==> src/rtl/counter_pkg.sv <==
// Shared constants and helpers for the parametrised up/down counter.
// Import with: import counter_pkg::*;
package counter_pkg;

    localparam int CNT_MODE_WRAP = 0;
    localparam int CNT_MODE_SAT  = 1;

    // Smallest width (at least 1) that can hold 0..modulus-1.
    function automatic int cnt_width(input int modulus);
        int w;
        w = 1;
        for (int i = 1; i < 31; i++) begin
            if ((1 << i) < modulus) w = i + 1;
        end
        return w;
    endfunction

endpackage

==> src/rtl/counter_next_calc.sv <==
// Combinational step, range-end detection and load clamp.
// Arithmetic is carried in WIDTH+1 bits so MODULUS < 2**WIDTH never aliases.
module counter_next_calc
    import counter_pkg::*;
#(
    parameter int WIDTH    = 8,
    parameter int MODULUS  = 2 ** WIDTH,
    parameter int SATURATE = CNT_MODE_WRAP
) (
    input  logic [WIDTH-1:0] q,
    input  logic             up_dn,
    input  logic [WIDTH-1:0] load_val,
    output logic [WIDTH-1:0] step_val,
    output logic             end_hit,
    output logic [WIDTH-1:0] load_clamped
);

    localparam logic [WIDTH:0]   MOD_W = (WIDTH + 1)'(MODULUS);
    localparam logic [WIDTH:0]   ONE_W = (WIDTH + 1)'(1);
    localparam logic [WIDTH-1:0] MAX_V = WIDTH'(MODULUS - 1);
    localparam logic             SAT   = (SATURATE == CNT_MODE_SAT);

    logic [WIDTH:0] inc;
    logic [WIDTH:0] dec;
    logic           hit_up;
    logic           hit_dn;

    always_comb begin
        inc    = {1'b0, q} + ONE_W;
        dec    = {1'b0, q} - ONE_W;
        hit_up = (inc == MOD_W);
        // Borrow out of the extended subtract means q was zero.
        hit_dn = dec[WIDTH];

        if (up_dn) begin
            end_hit  = hit_up;
            step_val = hit_up ? (SAT ? q : '0) : inc[WIDTH-1:0];
        end else begin
            end_hit  = hit_dn;
            step_val = hit_dn ? (SAT ? q : MAX_V) : dec[WIDTH-1:0];
        end

        load_clamped = ({1'b0, load_val} >= MOD_W) ? MAX_V : load_val;
    end

endmodule

==> src/rtl/updown_counter_param.sv <==
// Parametrised up/down counter: wrap or saturate, load, clear,
// terminal count, end-event pulse and sticky overflow.
module updown_counter_param
    import counter_pkg::*;
#(
    parameter int WIDTH     = 8,
    parameter int MODULUS   = 2 ** WIDTH,
    parameter int SATURATE  = CNT_MODE_WRAP,
    parameter int RESET_VAL = 0
) (
    input  logic             clk,
    input  logic             reset_n,
    input  logic             en,
    input  logic             up_dn,
    input  logic             clr,
    input  logic             load,
    input  logic [WIDTH-1:0] load_val,
    output logic [WIDTH-1:0] q_out,
    output logic             tc,
    output logic             evt,
    output logic             ovf
);

    localparam logic [WIDTH-1:0] RST_Q = WIDTH'(RESET_VAL);
    localparam logic [WIDTH-1:0] MAX_Q = WIDTH'(MODULUS - 1);

    if (WIDTH < 1 || MODULUS < 2 || MODULUS > 2 ** WIDTH ||
        RESET_VAL < 0 || RESET_VAL >= MODULUS) begin : g_bad_params
        $fatal(1, "updown_counter_param: illegal WIDTH/MODULUS/RESET_VAL");
    end

    logic [WIDTH-1:0] step_val;
    logic [WIDTH-1:0] load_clamped;
    logic             end_hit;

    counter_next_calc #(
        .WIDTH    (WIDTH),
        .MODULUS  (MODULUS),
        .SATURATE (SATURATE)
    ) u_next (
        .q            (q_out),
        .up_dn        (up_dn),
        .load_val     (load_val),
        .step_val     (step_val),
        .end_hit      (end_hit),
        .load_clamped (load_clamped)
    );

    always_ff @(posedge clk or negedge reset_n) begin
        if (!reset_n) begin
            q_out <= RST_Q;
            evt   <= 1'b0;
            ovf   <= 1'b0;
        end else if (clr) begin
            q_out <= RST_Q;
            evt   <= 1'b0;
            ovf   <= 1'b0;
        end else if (load) begin
            q_out <= load_clamped;
            evt   <= 1'b0;
        end else if (en) begin
            q_out <= step_val;
            evt   <= end_hit;
            if (end_hit) ovf <= 1'b1;
        end else begin
            evt   <= 1'b0;
        end
    end

    assign tc = up_dn ? (q_out == MAX_Q) : (q_out == '0);

endmodule

==> config.mk <==
export PLATFORM = ihp-sg13g2
export DESIGN_NAME = updown_counter_param
export DESIGN_NICKNAME = d
export VERILOG_FILES = /design/src/rtl/counter_pkg.sv /design/src/rtl/counter_next_calc.sv /design/src/rtl/updown_counter_param.sv
export SDC_FILE = /design/constraint.sdc
export NUM_CORES = 1
export LEC_CHECK = 0
export ABC_AREA = 1
export BUFFER_PORTS_ARGS = -buffer_cell sg13g2_buf_2
export CAP_MARGIN = 20
export CORE_AREA = 22 22 85 88
export CTS_CLUSTER_DIAMETER = 60
export DETAILED_ROUTE_END_ITERATION = 8
export DIE_AREA = 0 0 107 110
export PLACE_DENSITY = 0.64
export SKIP_CTS_REPAIR_TIMING = 1
export SLEW_MARGIN = 10
export SYNTH_ARGS = -nofsm -noshare
export SYNTH_HDL_FRONTEND = slang
export SYNTH_SLANG_ARGS = --single-unit
==> constraint.sdc <==
create_clock -name clk -period 1.47 [get_ports clk]
set_clock_uncertainty 0.2 [all_clocks]
set_input_delay 0.294 -clock clk [delete_from_list [all_inputs] [get_ports clk]]
set_output_delay 0.294 -clock clk [all_outputs]
set_load 0.005 [all_outputs]
==> ihp-sg13g2_excerpts/config.mk <==
# Some lines of ihp-sg13g2/config.mk
# The design's config.mk overrides what is set with ?=.
export DONT_USE_CELLS += \
sg13g2_lgcp_1 \
sg13g2_sighold \
sg13g2_slgcp_1 \
sg13g2_dfrbp_2
export IO_PLACER_V ?= Metal2
export IO_PLACER_H ?= Metal3
export MIN_ROUTING_LAYER    ?= Metal2
export MAX_ROUTING_LAYER    ?= Metal5
==> ihp-sg13g2_excerpts/tech.lef <==
# Some lines of ihp-sg13g2/lef/sg13g2_tech.lef
LAYER Metal2
  TYPE ROUTING ;
  DIRECTION VERTICAL ;
  PITCH 0.48 ;
  WIDTH 0.20 ;
END Metal2
LAYER Metal3
  TYPE ROUTING ;
  DIRECTION HORIZONTAL ;
  PITCH 0.42 ;
  WIDTH 0.20 ;
END Metal3
LAYER Metal4
  TYPE ROUTING ;
  DIRECTION VERTICAL ;
  PITCH 0.48 ;
  WIDTH 0.20 ;
END Metal4
LAYER Metal5
  TYPE ROUTING ;
  DIRECTION HORIZONTAL ;
  PITCH 0.42 ;
  WIDTH 0.20 ;
END Metal5
# Some lines of ihp-sg13g2/lef/sg13g2_stdcell.lef
SITE CoreSite
  CLASS CORE ;
  SIZE 0.48 BY 3.78 ;
END CoreSite
==> ihp-sg13g2_excerpts/setRC.tcl <==
# Some lines of ihp-sg13g2/setRC.tcl
# kohm/um and pF/um, for estimates until the routed wires are extracted.
set_layer_rc -layer Metal2 -resistance 2.53519E-03 -capacitance 1.69121E-04
set_layer_rc -layer Metal3 -resistance 1.54329E-03 -capacitance 1.82832E-04
set_layer_rc -layer Metal4 -resistance 6.31424E-04 -capacitance 1.66454E-04
set_layer_rc -layer Metal5 -resistance 6.84051E-04 -capacitance 8.57431E-05
set_wire_rc -signal -resistance 2.07259E-03 -capacitance 1.73072E-04
set_wire_rc -clock -resistance 2.48603E-03 -capacitance 1.44812E-04
==> ihp-sg13g2_excerpts/cells.lib <==
/* Excerpt of the cell library that the flow read, with its values unchanged. Cells: for some kinds
   of gate, the type with the most total area after synthesis. Some cells of the worst setup path
   after synthesis are included. Some of that path's arcs have their delay table, with only the
   index points near the path's slews and loads. Other cells, attributes and tables are omitted. */
/* ihp-sg13g2/lib/sg13g2_stdcell_typ_1p20V_25C.lib */
library (sg13g2_stdcell_typ_1p20V_25C) {
  delay_model : table_lookup;
  capacitive_load_unit (1,pf);
  leakage_power_unit : "1pW";
  time_unit : "1ns";
  voltage_unit : "1V";
  input_threshold_pct_fall : 50;
  input_threshold_pct_rise : 50;
  nom_temperature : 25;
  nom_voltage : 1.2;
  output_threshold_pct_fall : 50;
  output_threshold_pct_rise : 50;
  slew_lower_threshold_pct_fall : 20;
  slew_lower_threshold_pct_rise : 20;
  slew_upper_threshold_pct_fall : 80;
  slew_upper_threshold_pct_rise : 80;
  operating_conditions (sg13g2_stdcell_typ_1p20V_25C) {
    process : 1;
    temperature : 25;
    voltage : 1.2;
  }
  lu_table_template (TIMING_DELAY_7x7ds1) {
    variable_1 : input_net_transition;
    variable_2 : total_output_net_capacitance;
  }
  cell (sg13g2_a21oi_2) {
    area : 14.5152;
    pin (Y) {
      direction : "output";
      function : "!((A1*A2)+B1)";
      timing () {
        related_pin : "A1";
        timing_sense : negative_unate;
        timing_type : combinational;
        cell_fall (TIMING_DELAY_7x7ds1) {
          index_1 ("0.0186, 0.0966, 0.174");
          index_2 ("0.001, 0.0468");
          values ( \
            "0.0360945, 0.133629", \
            "0.0637239, 0.17566", \
            "0.0806653, 0.212489" \
          );
        }
      }
    }
    pin (A1) {
      direction : "input";
      capacitance : 0.00581304;
    }
    pin (A2) {
      direction : "input";
      capacitance : 0.00608028;
    }
    pin (B1) {
      direction : "input";
      capacitance : 0.00564011;
    }
  }
  cell (sg13g2_dfrbpq_1) {
    area : 48.9888;
    cell_leakage_power : 510.516;
    pin (Q) {
      direction : "output";
      function : "IQ";
    }
    pin (CLK) {
      direction : "input";
      capacitance : 0.00276968;
    }
    pin (D) {
      direction : "input";
      capacitance : 0.00141962;
    }
    pin (RESET_B) {
      direction : "input";
      capacitance : 0.00508666;
    }
    ff (IQ,IQN) {
      clear : "RESET_B'";
      clocked_on : "CLK";
      next_state : "D";
    }
  }
  cell (sg13g2_inv_1) {
    area : 5.4432;
    pin (Y) {
      direction : "output";
      function : "!(A)";
      timing () {
        related_pin : "A";
        timing_sense : negative_unate;
        timing_type : combinational;
        cell_rise (TIMING_DELAY_7x7ds1) {
          index_1 ("0.0186, 0.0966");
          index_2 ("0.001, 0.0234");
          values ( \
            "0.0205647, 0.0848969", \
            "0.0398334, 0.127379" \
          );
        }
      }
    }
    pin (A) {
      direction : "input";
      capacitance : 0.00286745;
    }
  }
  cell (sg13g2_inv_2) {
    area : 7.2576;
    pin (Y) {
      direction : "output";
      function : "!(A)";
      timing () {
        related_pin : "A";
        timing_sense : negative_unate;
        timing_type : combinational;
        cell_rise (TIMING_DELAY_7x7ds1) {
          index_1 ("0.0186, 0.0966, 0.174");
          index_2 ("0.001, 0.0468, 0.078");
          values ( \
            "0.0178818, 0.0843021, 0.127549", \
            "0.0336635, 0.126716, 0.171697", \
            "0.0413265, 0.160105, 0.210484" \
          );
        }
      }
    }
    pin (A) {
      direction : "input";
      capacitance : 0.00567488;
    }
  }
  cell (sg13g2_nand2_1) {
    area : 7.2576;
    cell_leakage_power : 81.2456;
    pin (Y) {
      direction : "output";
      function : "!(A*B)";
    }
    pin (A) {
      direction : "input";
      capacitance : 0.00288593;
    }
    pin (B) {
      direction : "input";
      capacitance : 0.00297812;
    }
  }
  cell (sg13g2_nand2_2) {
    area : 10.8864;
    pin (Y) {
      direction : "output";
      function : "!(A*B)";
      timing () {
        related_pin : "B";
        timing_sense : negative_unate;
        timing_type : combinational;
        cell_fall (TIMING_DELAY_7x7ds1) {
          index_1 ("0.0186, 0.0966, 0.174");
          index_2 ("0.001, 0.0468");
          values ( \
            "0.0335398, 0.133185", \
            "0.0573555, 0.170153", \
            "0.0707263, 0.201703" \
          );
        }
      }
    }
    pin (A) {
      direction : "input";
      capacitance : 0.00559162;
    }
    pin (B) {
      direction : "input";
      capacitance : 0.00571313;
    }
  }
  cell (sg13g2_nand3_1) {
    area : 9.072;
    pin (Y) {
      direction : "output";
      function : "!(A*B*C)";
      timing () {
        related_pin : "A";
        timing_sense : negative_unate;
        timing_type : combinational;
        cell_fall (TIMING_DELAY_7x7ds1) {
          index_1 ("0.0186, 0.0966");
          index_2 ("0.001, 0.0234, 0.039");
          values ( \
            "0.0439296, 0.180243, 0.273306", \
            "0.0694206, 0.217081, 0.310674" \
          );
        }
      }
    }
    pin (A) {
      direction : "input";
      capacitance : 0.00287977;
    }
    pin (B) {
      direction : "input";
      capacitance : 0.00300949;
    }
    pin (C) {
      direction : "input";
      capacitance : 0.00297917;
    }
  }
  cell (sg13g2_nor2b_2) {
    area : 12.7008;
    pin (Y) {
      direction : "output";
      function : "!(A+!B_N)";
      timing () {
        related_pin : "A";
        timing_sense : negative_unate;
        timing_type : combinational;
        cell_rise (TIMING_DELAY_7x7ds1) {
          index_1 ("0.0186, 0.0966");
          index_2 ("0.001, 0.0468");
          values ( \
            "0.0307219, 0.166918", \
            "0.0513053, 0.202243" \
          );
        }
      }
    }
    pin (A) {
      direction : "input";
      capacitance : 0.00567165;
    }
    pin (B_N) {
      direction : "input";
      capacitance : 0.00268047;
    }
  }
  cell (sg13g2_o21ai_1) {
    area : 9.072;
    cell_leakage_power : 126.64;
    pin (Y) {
      direction : "output";
      function : "!((A1+A2)*B1)";
    }
    pin (A1) {
      direction : "input";
      capacitance : 0.00337155;
    }
    pin (A2) {
      direction : "input";
      capacitance : 0.0033406;
    }
    pin (B1) {
      direction : "input";
      capacitance : 0.00320963;
    }
  }
}
## The excerpt's cells in the synthesized netlist

Instances and area:

| cell | count | area of all instances (um^2) |
|---|---|---|
| dfrbpq_1 | 10 | 489.9 |
| nand2_1 | 23 | 166.9 |
| o21ai_1 | 12 | 108.9 |
| nand3_1 | 11 | 99.8 |
| inv_1 | 17 | 92.5 |
| nor2b_2 | 2 | 25.4 |
| inv_2 | 3 | 21.8 |
| nand2_2 | 2 | 21.8 |
| a21oi_2 | 1 | 14.5 |
| types not in the excerpt (11) | 26 | 263.1 |
| total | 107 | 1304.6 |

## Slew, load and delay along the worst setup path after synthesis

No wires, ideal clock.

| start of the path | value |
|---|---|
| path kind | input port to output port |
| arrival at the input port | 0.2940 ns |

Arc by arc:

| cell | timing arc | edge in and out | slew at the input (ns) | fanout | load (pF) | arc delay (ns) | output arrival (ns) |
|---|---|---|---|---|---|---|---|
| inv_1 | A->Y | fall->rise | 0.0000 | 3 | 0.0124 | 0.0458 | 0.3398 |
| nand2_2 | B->Y | rise->fall | 0.0542 | 2 | 0.0084 | 0.0614 | 0.4012 |
| nor2b_2 | A->Y | fall->rise | 0.0485 | 4 | 0.0118 | 0.0720 | 0.4731 |
| nand3_1 | A->Y | rise->fall | 0.0706 | 3 | 0.0113 | 0.1268 | 0.6000 |
| inv_2 | A->Y | fall->rise | 0.1210 | 1 | 0.0058 | 0.0466 | 0.6466 |
| a21oi_2 | A1->Y | rise->fall | 0.0374 | 1 | 0.0056 | 0.0528 | 0.6994 |
| inv_2 | A->Y | fall->rise | 0.0406 | 2 | 0.0107 | 0.0380 | 0.7374 |

| at the end point | value |
|---|---|
| arrival | 0.7374 ns |
| required time | 0.9760 ns |
| path slack | 0.2386 ns |

==> results_dict.tcl <==
set metrics [dict create \
    cp_num_buf_inv 7 \
    num_tap_cells 0 \
    clk_latency_ps 160 \
    cp_cell_sequence "nor2_2, nand2_2, buf_1, buf_1, buf_1, buf_1, buf_1, buf_1, buf_1, nand2_2, xnor2_1, a21o_1, o21ai_1" \
    rsz0062_at_grt "yes" \
    core-area_um2 4040 \
    n_antenna_cell 0 \
    clock_sinks 10 \
    syn_area_per_cell_um2 12.2 \
    seq_area_frac_synth_pct 37.6 \
    netlist_area_um2 1300 \
    final_util_pct 44.4 \
    yosysTopAreaCell "dfrbpq_1" \
    reg2reg_slack_ps -30 \
    grt_antenna_before_repair 0 \
    peakVddDrop_v 0.00486 \
    track_usage_pct 3.70 \
    maxCapViolCount 0 \
    cp_slowest_cell "dfrbpq_2" \
    ys_ff_latch 10 \
    worstHoldPathType "reg2reg" \
    synth_comb_area_leader "simple AND/OR/NAND/NOR gates" \
    syn_nets 121 \
    synthCells 107 \
    start_util_pct 32.3 \
    nNetsFinal 180 \
    syn_to_final_growth_pct 37.4 \
    synth.area.top_cells "dfrbpq_1, nand2_1, o21ai_1, nand3_1, inv_1" \
    die-width_um 107 \
    worst_pin_slew_ps 184 \
    dpl.hpwl_mm 2.35 \
    violations "setup timing" \
    avgRoutedWirePerCell_um 20.2 \
    drc 0 \
    relSlewSlack_pct 92.7 \
    dieArea_um2 11800 \
    layout_commonest_cell "buf_1" \
    path_clk_slew_ps 60 \
    drtPass1Iterations 4 \
    grt_start_max_net_pins 8 \
    cpMostUsedCell "buf_1" \
    cp.required_ps 1320 \
    drv_fanout 0 \
    layout_common_cells "buf_1, buf_2, nand2_1" \
    yosysTopAreaCellShare_pct 37.6 \
    cts_buffers 3 \
    synth_cell_types 20 \
    worstSetupEndpointType "register" \
    maxSlewViolCount 0 \
    p_per_area_nw_per_um2 375 \
    drt-total-wl_mm 3.31 \
    grt_pass1_wl_mm 4.64 \
    critPathKind "reg2reg" \
    fin_hold_ws_ps 93.2 \
    hold_viol_final 0 \
    min_period_over_period_pct 102 \
    initialDrtViolationCount 65 \
    ant_nets 0 \
    crit_family "buffers and inverters" \
    cts_tree "built" \
    vias 861 \
    synthSimpleGateAreaFrac_pct 36.9 \
    boundaryPins 25 \
    setup_viol 2 \
    period_needed_ps 1500 \
    setup_ws_ps -25.4 \
    clk_path_buf_depth 2 \
    synth_compound_area_share_pct 14.6 \
    finalPower_mw 0.672 \
    grt_remaining_overflow 0 \
    num-fill-cells 265 \
    cp.arrival_ps 1350 \
    crit_path_max_incr_delay_ps 220 \
    drive_gt1_share_pct 28.0 \
    p_leak_nw 147 \
    muxShareOfSynthArea_pct 0 \
    max_freq_mhz 669 \
    ctsRootBufferMaster "buf_2" \
    status "complete, but fails checks" \
    worst-path-max-fanout 5 \
    routed_via_density 5.25 \
    io_buffers 24 \
    gp_congestion 0.494 \
    ys_warn_count 1 \
    dieHeight_um 110 \
    synth_xor_area_share_pct 1.11 \
    critPathLaunchType "register" \
    row_count 17 \
    htreeDepth 1 \
    grt_pass1_vias 783 \
]
worst paths after layout:
| check | startpoint | end | cells after the start |
|---|---|---|---|
| worst max-delay path | q_out[1] | q_out[2] | 13 |
| worst min-delay path | ovf | ovf | 2 |
| worst max register to register | q_out[1] | q_out[2] | 13 |
| worst min register to register | ovf | ovf | 2 |
| max in group asynchronous | reset_n | evt | 2 |
| min in group asynchronous | reset_n | q_out[0] | 1 |
state kept, by name, indices dropped and copies added (netlist names):
| signal | count |
|---|---|
| q_out | 8 |
| evt | 1 |
| ovf | 1 |
routing by layer:
metal   vias up  track usage, %  routed length [um]
Metal1      464               -                   -
Metal2      366            9.27                1770
Metal3       31            5.73                1380
Metal4        0           0.204                 164
Metal5        -               0                   0
worst reg2reg max path, delay by kind of cell, from the launching register on:
family / cells / stage delay [ps]
xor gates and xnor gates: 1 / 90
buffers and inverters: 7 / 500
AOI/OAI and AO/OA: 2 / 150
and+or+nand+nor: 3 / 220
DFF: 1 / 220
cells by family (layout without fill, tap and decap cells):
logic type             count (synthesis)  after routing
AND/OR/NAND/NOR                       55             55
buffers and inverters                 21             78
AO/OA/AOI/OAI                         20             20
flip-flops                            10             10
XOR/XNOR                               1              1
cell usage after synthesis (all sizes together):
cell	count
nand2	25
inv	20
o21ai	12
nand3	11
dfrbpq	10
nor2	8
a21oi	7
nand2b	3
nand3b	3
nor2b	2
nor3	2
a21o	1
buf	1
nand4	1
xnor2	1
metrics by stage:
| step | setup slack (ps) | std cells | area, um2 | setup TNS, ps |
|---|---|---|---|---|
| after floorplan | 239 | 107 | 1300 | 0 |
| after global placement | 114 | 137 | 1560 | 0 |
| after detailed placement | 79.3 | 137 | 1560 | 0 |
| after CTS | -54.6 | 140 | 1590 | -54.6 |
| after global routing | -114 | 164 | 1790 | -344 |
| final | -25.4 | 164 | 1790 | -26.0 |
where the power goes:
part / switching, mW / total (mW) / internal (mW)
registers: 0.0191 / 0.416 / 0.396
logic: 0.0782 / 0.160 / 0.0817
clock network: 0.0558 / 0.0966 / 0.0406
cell type report:
cell class	count	area, um2	area share, %
Inverter	20	114	6.38
Sequential cell	10	501	27.9
Clock buffer	3	27.2	1.52
Timing Repair Buffer	55	457	25.5
Multi-Input combinational cell	76	693	38.7
No activity file was read; power rests on OpenSTA's default activity.
